**config.mk**
```make
export PLATFORM = ihp-sg13g2
export DESIGN_NAME = uart_rx_deser_flat
export DESIGN_NICKNAME = d
export VERILOG_FILES = /design/src/rtl/uart_rx_deser_if.sv /design/src/rtl/uart_rx_deser.sv /design/src/flat_wrapper.sv
export SDC_FILE = /design/constraint.sdc
export NUM_CORES = 1
export LEC_CHECK = 0
export BUFFER_PORTS_ARGS = -buffer_cell sg13g2_buf_2
export CAP_MARGIN = 25
export CORE_MARGIN = 20
export CORE_UTILIZATION = 45
export DETAILED_ROUTE_END_ITERATION = 10
export PLACE_DENSITY = 0.73
export SETUP_SLACK_MARGIN = 0.4
export SLEW_MARGIN = 5
export SYNTH_ARGS = -nofsm -noshare
export SYNTH_HDL_FRONTEND = slang
export SYNTH_SLANG_ARGS = --single-unit
```
**constraint.sdc**
```tcl
create_clock -name clk -period 3.5 [get_ports clk]
set_input_delay 0.525 -clock clk [delete_from_list [all_inputs] [get_ports clk]]
set_output_delay 0.525 -clock clk [all_outputs]
set_load 0.05 [all_outputs]
```
**src/rtl/uart_rx_deser_if.sv**
```systemverilog
// Received-byte bus between the UART RX deserialiser and the APB UART top.
// The deserialiser drives every signal; the consumer only observes them.
interface uart_rx_deser_if;
    logic [7:0] rx_data_o;
    logic       rx_valid_o;
    logic       rx_err_o;
    logic       rx_frame_err_o;
    logic       busy_o;

    modport master (
        output rx_data_o,
        output rx_valid_o,
        output rx_err_o,
        output rx_frame_err_o,
        output busy_o
    );

    modport slave (
        input rx_data_o,
        input rx_valid_o,
        input rx_err_o,
        input rx_frame_err_o,
        input busy_o
    );
endinterface

```
**src/rtl/uart_rx_deser.sv**
```systemverilog
// UART receive deserialiser: synchronises rx_i, detects start edges, samples
// each bit at mid-period with a divider latched at the start of the frame,
// checks parity and stop bit, and delivers one byte per frame as a
// single-cycle valid pulse.
module uart_rx_deser #(
    parameter int DATA_BITS   = 8,
    parameter int PARITY_EN   = 1,
    parameter int PARITY_ODD  = 0,
    parameter int SYNC_STAGES = 2
) (
    input  logic                 clk,
    input  logic                 rst_i,
    input  logic [31:0]          clk_div_i,
    input  logic                 rx_enable_i,
    input  logic                 rx_i,
    uart_rx_deser_if.master      rx_bus
);

    localparam bit HAS_PAR = (PARITY_EN != 0);
    localparam bit PAR_ODD = (PARITY_ODD != 0);
    localparam logic [3:0] LAST_BIT = 4'(DATA_BITS - 1);

    typedef enum logic [2:0] {IDLE, START, DATA, PARITY, STOP, BREAK} state_t;

    // Divider saturation: a bit period shorter than 2 clocks cannot be
    // mid-sampled, so small or zero settings are clamped up to 2.
    function automatic logic [31:0] sat_div(input logic [31:0] d);
        return (d < 32'd2) ? 32'd2 : d;
    endfunction

    logic [SYNC_STAGES-1:0] sync_q;
    logic                   line;
    logic                   prev_q;

    state_t                 state_q, state_d;
    logic [31:0]            timer_q, timer_d;
    logic [31:0]            div_q, div_d;
    logic [3:0]             cnt_q, cnt_d;
    logic [DATA_BITS-1:0]   shift_q, shift_d;
    logic                   par_err_q, par_err_d;
    logic [7:0]             data_d;
    logic                   valid_d, err_d, ferr_d;
    logic                   expire;

    assign line   = sync_q[SYNC_STAGES-1];
    assign expire = (timer_q <= 32'd1);
    assign rx_bus.busy_o = (state_q != IDLE);

    // Metastability synchroniser for the asynchronous rx pin, idling high.
    always_ff @(posedge clk or posedge rst_i) begin
        if (rst_i) begin
            sync_q <= '1;
            prev_q <= 1'b1;
        end else begin
            sync_q <= {sync_q[SYNC_STAGES-2:0], rx_i};
            prev_q <= line;
        end
    end

    // Frame sequencing: next state, bit timer, shift register and outputs.
    always_comb begin
        state_d   = state_q;
        timer_d   = timer_q;
        div_d     = div_q;
        cnt_d     = cnt_q;
        shift_d   = shift_q;
        par_err_d = par_err_q;
        data_d    = rx_bus.rx_data_o;
        valid_d   = 1'b0;
        err_d     = 1'b0;
        ferr_d    = 1'b0;

        case (state_q)
            IDLE: begin
                // Only a genuine 1->0 edge starts a frame; a line already
                // low when enable rises is ignored.
                if (rx_enable_i && prev_q && !line) begin
                    state_d   = START;
                    div_d     = sat_div(clk_div_i);
                    timer_d   = sat_div(clk_div_i) >> 1;
                    cnt_d     = '0;
                    shift_d   = '0;
                    par_err_d = 1'b0;
                end
            end
            START: begin
                if (expire) begin
                    if (!line) begin
                        state_d = DATA;
                        timer_d = div_q;
                        cnt_d   = '0;
                    end else begin
                        state_d = IDLE;
                        timer_d = '0;
                    end
                end else begin
                    timer_d = timer_q - 32'd1;
                end
            end
            DATA: begin
                if (expire) begin
                    shift_d = {line, shift_q[DATA_BITS-1:1]};
                    timer_d = div_q;
                    if (cnt_q == LAST_BIT) begin
                        state_d = HAS_PAR ? PARITY : STOP;
                        cnt_d   = '0;
                    end else begin
                        cnt_d = cnt_q + 4'd1;
                    end
                end else begin
                    timer_d = timer_q - 32'd1;
                end
            end
            PARITY: begin
                if (expire) begin
                    par_err_d = ((^shift_q) ^ line) != PAR_ODD;
                    state_d   = STOP;
                    timer_d   = div_q;
                end else begin
                    timer_d = timer_q - 32'd1;
                end
            end
            STOP: begin
                if (expire) begin
                    valid_d = 1'b1;
                    data_d  = 8'(shift_q);
                    err_d   = par_err_q;
                    ferr_d  = !line;
                    state_d = line ? IDLE : BREAK;
                    timer_d = '0;
                end else begin
                    timer_d = timer_q - 32'd1;
                end
            end
            BREAK: begin
                if (line) state_d = IDLE;
            end
            default: state_d = IDLE;
        endcase

        // Losing enable mid-frame discards the frame without a pulse.
        if (state_q != IDLE && !rx_enable_i) begin
            state_d   = IDLE;
            timer_d   = '0;
            cnt_d     = '0;
            shift_d   = '0;
            par_err_d = 1'b0;
            data_d    = rx_bus.rx_data_o;
            valid_d   = 1'b0;
            err_d     = 1'b0;
            ferr_d    = 1'b0;
        end
    end

    // State, datapath and registered output update.
    always_ff @(posedge clk or posedge rst_i) begin
        if (rst_i) begin
            state_q               <= IDLE;
            timer_q               <= '0;
            div_q                 <= '0;
            cnt_q                 <= '0;
            shift_q               <= '0;
            par_err_q             <= 1'b0;
            rx_bus.rx_data_o      <= '0;
            rx_bus.rx_valid_o     <= 1'b0;
            rx_bus.rx_err_o       <= 1'b0;
            rx_bus.rx_frame_err_o <= 1'b0;
        end else begin
            state_q               <= state_d;
            timer_q               <= timer_d;
            div_q                 <= div_d;
            cnt_q                 <= cnt_d;
            shift_q               <= shift_d;
            par_err_q             <= par_err_d;
            rx_bus.rx_data_o      <= data_d;
            rx_bus.rx_valid_o     <= valid_d;
            rx_bus.rx_err_o       <= err_d;
            rx_bus.rx_frame_err_o <= ferr_d;
        end
    end

endmodule
```
**src/flat_wrapper.sv**
```systemverilog
// flat-port wrapper written by rule: the top's interface ports become plain ports
module uart_rx_deser_flat 
#(
    parameter int DATA_BITS   = 8,
    parameter int PARITY_EN   = 1,
    parameter int PARITY_ODD  = 0,
    parameter int SYNC_STAGES = 2
)
  (clk, rst_i, clk_div_i, rx_enable_i, rx_i, rx_bus_rx_data_o, rx_bus_rx_valid_o, rx_bus_rx_err_o, rx_bus_rx_frame_err_o, rx_bus_busy_o);
  uart_rx_deser_if rx_bus_i ();
  input  logic clk;
  input  logic rst_i;
  input  logic [31:0] clk_div_i;
  input  logic rx_enable_i;
  input  logic rx_i;
  output wire logic [$bits(rx_bus_i.rx_data_o)-1:0] rx_bus_rx_data_o;
  output wire logic [$bits(rx_bus_i.rx_valid_o)-1:0] rx_bus_rx_valid_o;
  output wire logic [$bits(rx_bus_i.rx_err_o)-1:0] rx_bus_rx_err_o;
  output wire logic [$bits(rx_bus_i.rx_frame_err_o)-1:0] rx_bus_rx_frame_err_o;
  output wire logic [$bits(rx_bus_i.busy_o)-1:0] rx_bus_busy_o;
  assign rx_bus_rx_data_o = rx_bus_i.rx_data_o;
  assign rx_bus_rx_valid_o = rx_bus_i.rx_valid_o;
  assign rx_bus_rx_err_o = rx_bus_i.rx_err_o;
  assign rx_bus_rx_frame_err_o = rx_bus_i.rx_frame_err_o;
  assign rx_bus_busy_o = rx_bus_i.busy_o;
  uart_rx_deser #(.DATA_BITS(DATA_BITS), .PARITY_EN(PARITY_EN), .PARITY_ODD(PARITY_ODD), .SYNC_STAGES(SYNC_STAGES)) u_core (.clk(clk), .rst_i(rst_i), .clk_div_i(clk_div_i), .rx_enable_i(rx_enable_i), .rx_i(rx_i), .rx_bus(rx_bus_i));
endmodule
```
==> flow_summary.ini, run 1 <==
[cts]
cts_root_buf = buf_8
cts_setup_buffers = 0
cts.sinks = 94
clock_latency_ns = 0.30
cts_max_path_buffers = 2
cts_tree = done
cts_inserted_buffers = 17
cts_max_level = 4
ctsHoldBuffers = 0
cts_resized = 0
clkTransAtPathRegs_ns = 0.03

[timing]
tightest_slew_ns = 0.500
report.final.setup_viol = 0
rsz0062_at_grt = false
fin_ws_ns = 1.51
fin_skew_ns = 0.0151
slew_viol_final = 0
fmax_ghz = 0.504
post-route-min-period_ns = 1.99
hold_viol = 0
timing.final.crit_share_pct = 56.7
setup_tns_ns = 0
fanout_violations = 1
relSlewSlack_pct = 80.0

[setup_path]
worst-path-max-fanout = 7
startpoint_type = flip-flop
cp-end-kind = flip-flop
cp.required_ns = 3.68
cp.arrival_ns = 2.17
path_class = reg -> reg

[floorplan]
nWellTaps = 0
core_um2 = 20100
die_h_um = 185
die_area_um2 = 34100
io-pin-count = 48
num_rows = 37
die_w_um = 185
initial_core_util_pct = 46.7

[min_path]
hp-class = reg -> reg

[finish]
nFillCells = 1107
layoutNonFillerInstCount = 619
drive_gt1_share_pct = 12.8
final_util_pct = 52.3
n_antenna_cell = 0
fin_nets = 655
area_delta_synth_final_pct = 11.9

[placement]
hpwl_um = 14800
pre_cts_ws_ns = 1.43
place_congestion = 0.487
port_buffers = 47
numPlacedInstances = 600

[route]
postRouteWirelength_um = 19400
drt-metal2-wl_um = 9920
initialDrtViolationCount = 342
ant_nets = 0
wl_per_cell_um = 31.3
drt-pass1-iter-count = 4
drc = 0
via_per_inst = 7.25
route.metal4.wl_um = 984
wl_metal3_um = 8450
vias = 4487

[logic_synthesis]
yosys.area_share.simple_pct = 21.5
yosysUniqueCellTypes = 35
yosys.area.top_type = dfrbpq_1
synth-xor-area-share_pct = 1.23
synth_cells = 549
synth_area_um2 = 9410
synth_top_area_share_pct = 48.9
seq_area_frac_synth_pct = 48.9
synth_comb_area_leader = simple AND/OR/NAND/NOR gates
synth_nets = 585
avgSynthCellArea_um2 = 17.1
synthTopCellsByArea = dfrbpq_1, mux2_1, o21ai_1, nand2_1, a221oi_1
synth-compound-area-share_pct = 15.5
synth_mux_area_share_pct = 7.52
ys_warn_count = 1
synth_seq_cells = 94

[grt]
grt_max_degree = 17
grt_use_metal3_pct = 11.9
grt_use_metal4_pct = 0.213
overflow = 0
first_global_vias = 4598
track_usage_pct = 7.76
busiest_layer = Metal2
metal2_usage_pct = 19.8
grt_pass1_wl_um = 30400
antenna_found_initial = 0

[status]
violations = fanout limit
outcome = finished, violations left

[power]
powerDensity_nw_per_um2 = 403
vdd_drop_max_mv = 6.38
leakagePower_uw = 0.665
total_power_uw = 4250

[flow_run]
cap_violations = 0
[cell families after synthesis]
group           count (synthesis)
xor+xnor                        8
compound gates                139
mux                            39
flops                          94
buf+inv                        59
simple gates                  210
[sequential cells by signal (all words and copies together) (netlist names)]
| name | flops |
|---|---|
| u_core.prev_q | 1 |
| u_core.rx_bus.rx_valid_o | 1 |
| u_core.timer_q | 32 |
| u_core.cnt_q | 4 |
| u_core.state_q | 3 |
| u_core.sync_q | 2 |
| u_core.rx_bus.rx_data_o | 8 |
| u_core.shift_q | 8 |
| u_core.par_err_q | 1 |
| u_core.div_q | 32 |
| u_core.rx_bus.rx_frame_err_o | 1 |
| u_core.rx_bus.rx_err_o | 1 |
[cells in the mapped netlist]
cell type / number
a21o_1: 16
a21oi_1: 10
a221oi_1: 21
a22oi_1: 14
and2_1: 12
and3_1: 5
and3_2: 3
and4_1: 3
buf_1: 30
buf_2: 13
buf_4: 3
buf_8: 3
dfrbpq_1: 94
inv_1: 9
inv_2: 1
mux2_1: 39
nand2_1: 52
nand2b_1: 8
nand2b_2: 1
nand3_1: 26
nand3b_1: 4
nand4_1: 12
nor2_1: 15
nor2_2: 2
nor2b_1: 2
nor3_1: 31
nor3_2: 3
nor4_1: 19
nor4_2: 5
o21ai_1: 78
or2_1: 2
or3_1: 1
or4_1: 4
xnor2_1: 7
xor2_1: 1
[cell type report]
| cell class | instances | area, um^2 | area share, % |
|---|---|---|---|
| clock buffers | 17 | 749 | 7.11 |
| repair buffers | 100 | 811 | 7.70 |
| inverters | 10 | 56.2 | 0.534 |
| multi-input cells | 396 | 4300 | 40.8 |
| clock inverters | 2 | 10.9 | 0.103 |
| flip-flops and latches | 94 | 4600 | 43.7 |
[per-layer routing]
metal	share of wire, %	up-vias
Metal1	-	2241
Metal2	51	2076
Metal3	44	168
Metal4	5.1	2
Metal5	0.0052	-
[per-stage QoR]
stage	hold WS [ns]	instance area, um^2
after floorplan	0.184	9410
after global placement	0.188	9770
after detailed placement	0.189	9770
after CTS	0.198	10500
after global routing	0.206	10500
final	0.196	10500
[worst max-delay path, cell delays in order, from the launching register on]
cell and delay [ns]:
dfrbpq_1 0.22, nor4_2 0.22, and3_1 0.25, nand3_1 0.28
buf_1 0.21, nor3_2 0.26, buf_1 0.24, mux2_1 0.20
[path summary, 6_finish.rpt]
path                               startpoint                    endpoint  slack [ns]  cells past startpoint
max                        u_core.timer_q[10]  u_core.rx_bus.rx_data_o[3]        1.51                      7
min                          u_core.sync_q[0]            u_core.sync_q[1]        0.20                      0
max reg2reg                u_core.timer_q[10]  u_core.rx_bus.rx_data_o[3]        1.51                      7
min reg2reg                  u_core.sync_q[0]            u_core.sync_q[1]        0.20                      0
max in group asynchronous               rst_i           u_core.shift_q[3]        2.07                      6
min in group asynchronous               rst_i            u_core.sync_q[0]        0.51                      2
[where the power goes]
part / total, uW / internal (uW) / switching [uW]
combinational: 1150 / 446 / 706
clock: 1010 / 685 / 324
sequential: 2090 / 1910 / 176
[placed cells by master, fill, tap and decap left out, types with 8 or more instances in the layout]
cell type,count
a22oi_1,14
a21o_1,16
mux2_1,39
a221oi_1,21
dfrbpq_1,94
nor2_1,15
a21oi_1,10
o21ai_1,78
nor4_1,19
nand3_1,26
buf_16,16
buf_2,47
nand2b_1,8
and2_1,12
nor3_1,31
inv_1,11
nand4_1,12
nand2_1,52
buf_1,53
Note: power is estimated with default switching activity, not from simulation.
==> run 2: changes to the inputs <==
- PLACE_DENSITY: 0.73 -> 0.76
- clock period: 3.5 -> 1.7 ns (I/O delays scaled with it)
==> run 2 against run 1 <==
The flow still finishes with violations (fanout limit). Worst setup slack worse by 1.3 ns. Flip-flop and latch count is the same. First-iteration DRC count increased by 46%. Total power is 130% higher. Count of clock-buffer cells in the layout is 13 higher. Utilization up 6.6 points. Largest cell class unchanged. Largest power group unchanged.
==> flow_summary.ini, run 2 (synthesis gave the netlist of run 1 again) <==
[finish]
fin_nets = 735
n_antenna_cell = 0
multi_input_area_um2 = 4470
reg_top3 = u_core.div_q (32), u_core.timer_q (32)
regArea_um2 = 4630
final_common_cell = buf_1
drive_gt1_share_pct = 24.3
final_cell_mix = buf_1, dfrbpq_1, buf_2
nFillCells = 1002
area_delta_synth_final_pct = 26.1

[setup_path]
reg2reg_from = u_core.timer_q[24]
cp-end-kind = flip-flop
cp.required_ns = 1.88
worst-path-max-fanout = 6
cp.arrival_ns = 1.66
r2r_end = u_core.state_q[1]
r2r_slack_ns = 0.21
r2r_cells = 8
path_class = reg -> reg
startpoint_type = flip-flop

[timing]
holdWs_ns = 0.0712
tightest_slew_ns = 0.352
report.final.setup_viol = 0
slew_viol_final = 0
relSlewSlack_pct = 86.0
fanout_violations = 1
hold_viol = 0
rsz0062_at_grt = true
fmax_ghz = 0.673
setup_tns_ns = 0
fin_skew_ns = 0.00636
post-route-min-period_ns = 1.49
timing.final.crit_share_pct = 87.4

[power]
vdd_drop_max_mv = 10.5
share_comb_of_total_power_pct = 31.8
internal_power_uw = 6760
leakagePower_uw = 0.613
swShare_pct = 29.4
clkPwrFrac_pct = 22.9
p_switching_uw = 2810
p_seq_share_pct = 45.2
powerDensity_nw_per_um2 = 806

[cts]
cts_max_level = 4
cts_inserted_buffers = 17
cts_root_buf = buf_8
clock_latency_ns = 0.30
cts_max_path_buffers = 2
clkTransAtPathRegs_ns = 0.03
cts_tree = done
cts.sinks = 94

[min_path]
hold_depth = 2
hold_path_end = u_core.sync_q[0]
holdCritStartpoint = rx_i
hp-class = in -> reg

[route]
via_per_inst = 7.24
ant_nets = 0
initialDrtViolationCount = 498
wl_per_cell_um = 30.8
vias = 5155
drc = 0
postRouteWirelength_um = 21900
drt-pass1-iter-count = 5

[status]
outcome = finished, violations left
violations = fanout limit

[floorplan]
initial_core_util_pct = 46.7
core_um2 = 20100
die_area_um2 = 34100
num_rows = 37
die_w_um = 185
io-pin-count = 48
nWellTaps = 0
die_h_um = 185

[placement]
port_buffers = 47
hpwl_um = 15600
place_congestion = 0.493

[grt]
grt_max_degree = 17
track_usage_pct = 8.67
overflow = 0
grt_pass1_wl_um = 34000
first_global_vias = 5022
antenna_found_initial = 0

[flow_run]
cap_violations = 0
==> run 2: final cells by class <==
class	count	area share, %
Sequential cell	94	39.0
Multi-Input combinational cell	396	37.7
Timing Repair Buffer	180	15.6
Clock buffer	30	7.11
Inverter	10	0.520
Clock inverter	2	0.0917
==> run 2: how the worst max path moves through the flow <==
| stage | startpoint | to | slack, ns | depth (start not counted) |
|---|---|---|---|---|
| 6_report | u_core.timer_q[24] | u_core.state_q[1] | 0.21 | 8 |
| 2_1_floorplan | u_core.timer_q[11] | u_core.state_q[1] | 0.37 | 9 |
| 5_1_grt | u_core.timer_q[26] | u_core.state_q[1] | 0.16 | 8 |
| 3_3_place_gp | u_core.timer_q[24] | u_core.timer_q[12] | 0.12 | 8 |
| 3_5_place_dp | u_core.timer_q[24] | u_core.timer_q[12] | 0.04 | 8 |
| 4_1_cts | u_core.timer_q[26] | u_core.state_q[1] | 0.28 | 8 |
==> run 2: power by group through the flow <==
stage	Clock (uW)	Combinational, uW	Sequential, uW
2_1_floorplan	0	1880	4170
3_3_place_gp	0	2390	4290
3_5_place_dp	0	2460	4320
4_1_cts	2220	2830	4320
5_1_grt	2290	3290	4380
6_report	2200	3050	4330
==> run 2: routing by layer <==
metal   vias to the layer above  GRT usage [%]  wire [um]
Metal1                     2408              -          -
Metal2                     2395           23.1      11200
Metal3                      342           12.6       8950
Metal4                       10          0.253       1790
Metal5                        -              0         41
==> run 2: what timing repair did <==
action	in CTS	in global routing
pin swaps	44	26
resized for setup	77	16
setup buffers	48	6
endpoints found under the setup margin	87	60
hold buffers	0	0
gates cloned	0	0
==> run 2: metrics by stage <==
step                power [uW]  setup slack [ns]  cell area (um^2)  instances  utilization [%]
finish                    9570             0.214             11900        712             58.9
global route              9960             0.162             11900        712             58.9
CTS                       9360             0.277             11800        706             58.4
detailed placement        6780            0.0379             10100        626             50.0
global placement          6680             0.123             10100        626             50.0
floorplan                 6050             0.372              9430        549                -
==> run 2: worst max-delay path: stages (launching register included) <==
cell	delay (ns)
dfrbpq_2	0.19
nor4_2	0.20
and4_1	0.23
nand3_1	0.12
buf_2	0.12
a221oi_1	0.17
buf_2	0.14
and3_1	0.13
a21o_1	0.07
==> run 3: changes to the inputs <==
- ABC_AREA: unset -> 1
==> run 3 against run 2 <==
The run still ends with fanout limit unresolved. Clock power about the same. Total power up 4.8%. Global-route usage shrank 0.47 points. Clock skew grew 0.021 ns. Maximum frequency fell by 9.9%. Area after synthesis shrank 2.5%. Flip-flop and latch count did not move. Largest power group unchanged.
==> flow_summary.ini, run 3 <==
[floorplan]
nWellTaps = 0
core_um2 = 19900
initial_core_util_pct = 46.0
die_area_um2 = 33400
die_w_um = 183
io-pin-count = 48
num_rows = 37
die_h_um = 183

[cts]
cts_root_buf = buf_8
cts_tree = done
cts_max_path_buffers = 2
cts.sinks = 94
clkTransAtPathRegs_ns = 0.03
clock_latency_ns = 0.31
cts_inserted_buffers = 17
cts_max_level = 4

[timing]
slew_viol_final = 0
report.final.setup_viol = 0
relSlewSlack_pct = 87.1
setup_tns_ns = 0
fanout_violations = 1
fmax_ghz = 0.606
timing.final.crit_share_pct = 97.1
tightest_slew_ns = 0.325
rsz0062_at_grt = true
post-route-min-period_ns = 1.65
fin_skew_ns = 0.0274
hold_viol = 0

[setup_path]
startpoint_type = flip-flop
cp_slowest_cell = dfrbpq_2
worst-path-max-fanout = 2
crit_family = buffers and inverters
path_class = reg -> reg
cp.arrival_ns = 1.82
cp_cell_sequence = nor2_2 -> buf_2 -> nand2_2 -> buf_1 -> buf_1 -> buf_1 -> buf_1 -> buf_1 -> buf_1 -> buf_1 -> buf_1 -> buf_1 -> inv_1 -> nand3_1 -> nand2_1 -> nand2_2 -> nand2_2 -> nand2_2 -> nand2_2 -> nand2_2
cp-end-kind = flip-flop
cp.required_ns = 1.87
cpMostUsedCell = buf_1
cp_num_buf_inv = 11
cpPeakStageDelay_ns = 0.19

[power]
total_power_uw = 10000
leakagePower_uw = 0.597
vdd_drop_max_mv = 11.5
powerDensity_nw_per_um2 = 826

[finish]
n_antenna_cell = 0
regArea_um2 = 4620
area_delta_synth_final_pct = 32.3
multi_input_area_um2 = 4200
drive_gt1_share_pct = 25.8
nFillCells = 947
final_util_pct = 60.9
reg_top3 = u_core.div_q (32), u_core.timer_q (32)
final_cell_mix = buf_1, nand2_1, dfrbpq_1
final_cell_area_um2 = 12100
final_common_cell = buf_1
fin_nets = 833

[logic_synthesis]
synth_nets = 642
synth_top_area_share_pct = 50.2
yosys.area.top_type = dfrbpq_1
synthTopCellsByArea = dfrbpq_1, nand2_1, o21ai_1, mux2_1, inv_1
synth_cells = 606
synth.most_common_cell = nand2_1
seq_area_frac_synth_pct = 50.2
ys_warn_count = 1
avgSynthCellArea_um2 = 15.1
ys_top_cells_by_count = nand2_1, dfrbpq_1, o21ai_1
yosysUniqueCellTypes = 30
synth_seq_cells = 94
synth_top_flop_cell = dfrbpq_1
synth_area_um2 = 9180

[grt]
grt_use_metal3_pct = 11.8
grt_pass1_wl_um = 31900
antenna_found_initial = 0
metal2_usage_pct = 22.1
grt_max_degree = 17
track_usage_pct = 8.20
overflow = 0
first_global_vias = 4818
busiest_layer = Metal2
grt_use_metal4_pct = 0.0944

[flow_run]
cap_violations = 0

[placement]
place_area_um2 = 9870
hpwl_um = 13800
place_congestion = 0.501
port_buffers = 47

[route]
postRouteWirelength_um = 21200
via_per_inst = 6.33
wl_per_cell_um = 26.1
vias = 5130
drc = 0
drt-pass1-iter-count = 5
ant_nets = 0
initialDrtViolationCount = 416

[min_path]
hp-class = in -> reg

[status]
outcome = finished, violations left
violations = fanout limit
[run 3: cell types whose count changed in the layout (fill, tap and decap cells not counted), sizes merged, moves of 18 or more]
cell / delta
nor2: +23
buf: +18
inv: +53
a221oi: -20
nor3: -26
nand2: +105
[run 3: cell type report]
| cell class | count | share of cell area (%) |
|---|---|---|
| flip-flops and latches | 94 | 38.1 |
| repair buffers | 199 | 17.2 |
| multi-input cells | 422 | 34.6 |
| inverters | 63 | 3.06 |
| clock inverters | 2 | 0.0897 |
| clock buffers | 30 | 6.95 |
[run 3: power breakdown]
| group | internal (uW) | switching [uW] |
|---|---|---|
| clock | 1500 | 720 |
| combinational | 1510 | 1910 |
| sequential | 4040 | 345 |
[run 3: worst reg2reg max path, stage delays in order, from the launching register on]
cell      delay (ns)
dfrbpq_2        0.19
nor2_2          0.07
buf_2           0.09
nand2_2         0.06
buf_1           0.08
buf_1           0.07
buf_1           0.07
buf_1           0.07
buf_1           0.06
buf_1           0.06
buf_1           0.06
buf_1           0.07
buf_1           0.08
inv_1           0.05
nand3_1         0.13
nand2_1         0.08
nand2_2         0.05
nand2_2         0.03
nand2_2         0.06
nand2_2         0.04
nand2_2         0.04
[run 3: timing repair]
item                                   CTS  global route
endpoints found under the hold margin    0             1
resized for setup                      103            40
setup endpoints to repair               90            69
hold buffers                             0             1
setup buffers                           61            27
pin swaps                               35            20
[run 3: cell families (layout without fill, tap and decap cells)]
kind of cell | count (synthesis) | after routing | synth area share (%)
simple gates | 269 | 269 | 23.7
compound gates | 110 | 110 | 11.4
flops | 94 | 94 | 50.2
buf+inv | 90 | 294 | 6.72
mux | 30 | 30 | 5.93
xor+xnor | 13 | 13 | 2.06
[run 3: worst paths after layout]
| kind | from | to | slack, ns | depth (start not counted) |
|---|---|---|---|---|
| setup / recovery | u_core.timer_q[27] | u_core.timer_q[29] | 0.05 | 20 |
| max in group asynchronous | rst_i | u_core.timer_q[11] | 0.91 | 4 |
| hold reg to reg | u_core.sync_q[0] | u_core.sync_q[1] | 0.19 | 0 |
| hold / removal | clk_div_i[0] | u_core.div_q[0] | 0.15 | 3 |
| setup reg to reg | u_core.timer_q[27] | u_core.timer_q[29] | 0.05 | 20 |
| min in group asynchronous | rst_i | u_core.sync_q[1] | 0.23 | 2 |
[run 3: stage by stage]
stage | cells | hold slack (ns) | setup slack, ns
floorplan | 606 | 0.184 | 0.356
global placement | 687 | 0.185 | 0.0798
detailed placement | 689 | 0.184 | 0.00689
CTS | 782 | 0.0585 | 0.254
global route | 810 | 0.0998 | -0.116
finish | 810 | 0.150 | 0.0496
[run 3: routing by layer]
layer   share of wire [%]  up-vias  wire length [um]
Metal1                  -     2459                 -
Metal5               0.12        -                25
Metal3                 40      265              8420
Metal4                6.4        4              1360
Metal2                 54     2402             11400
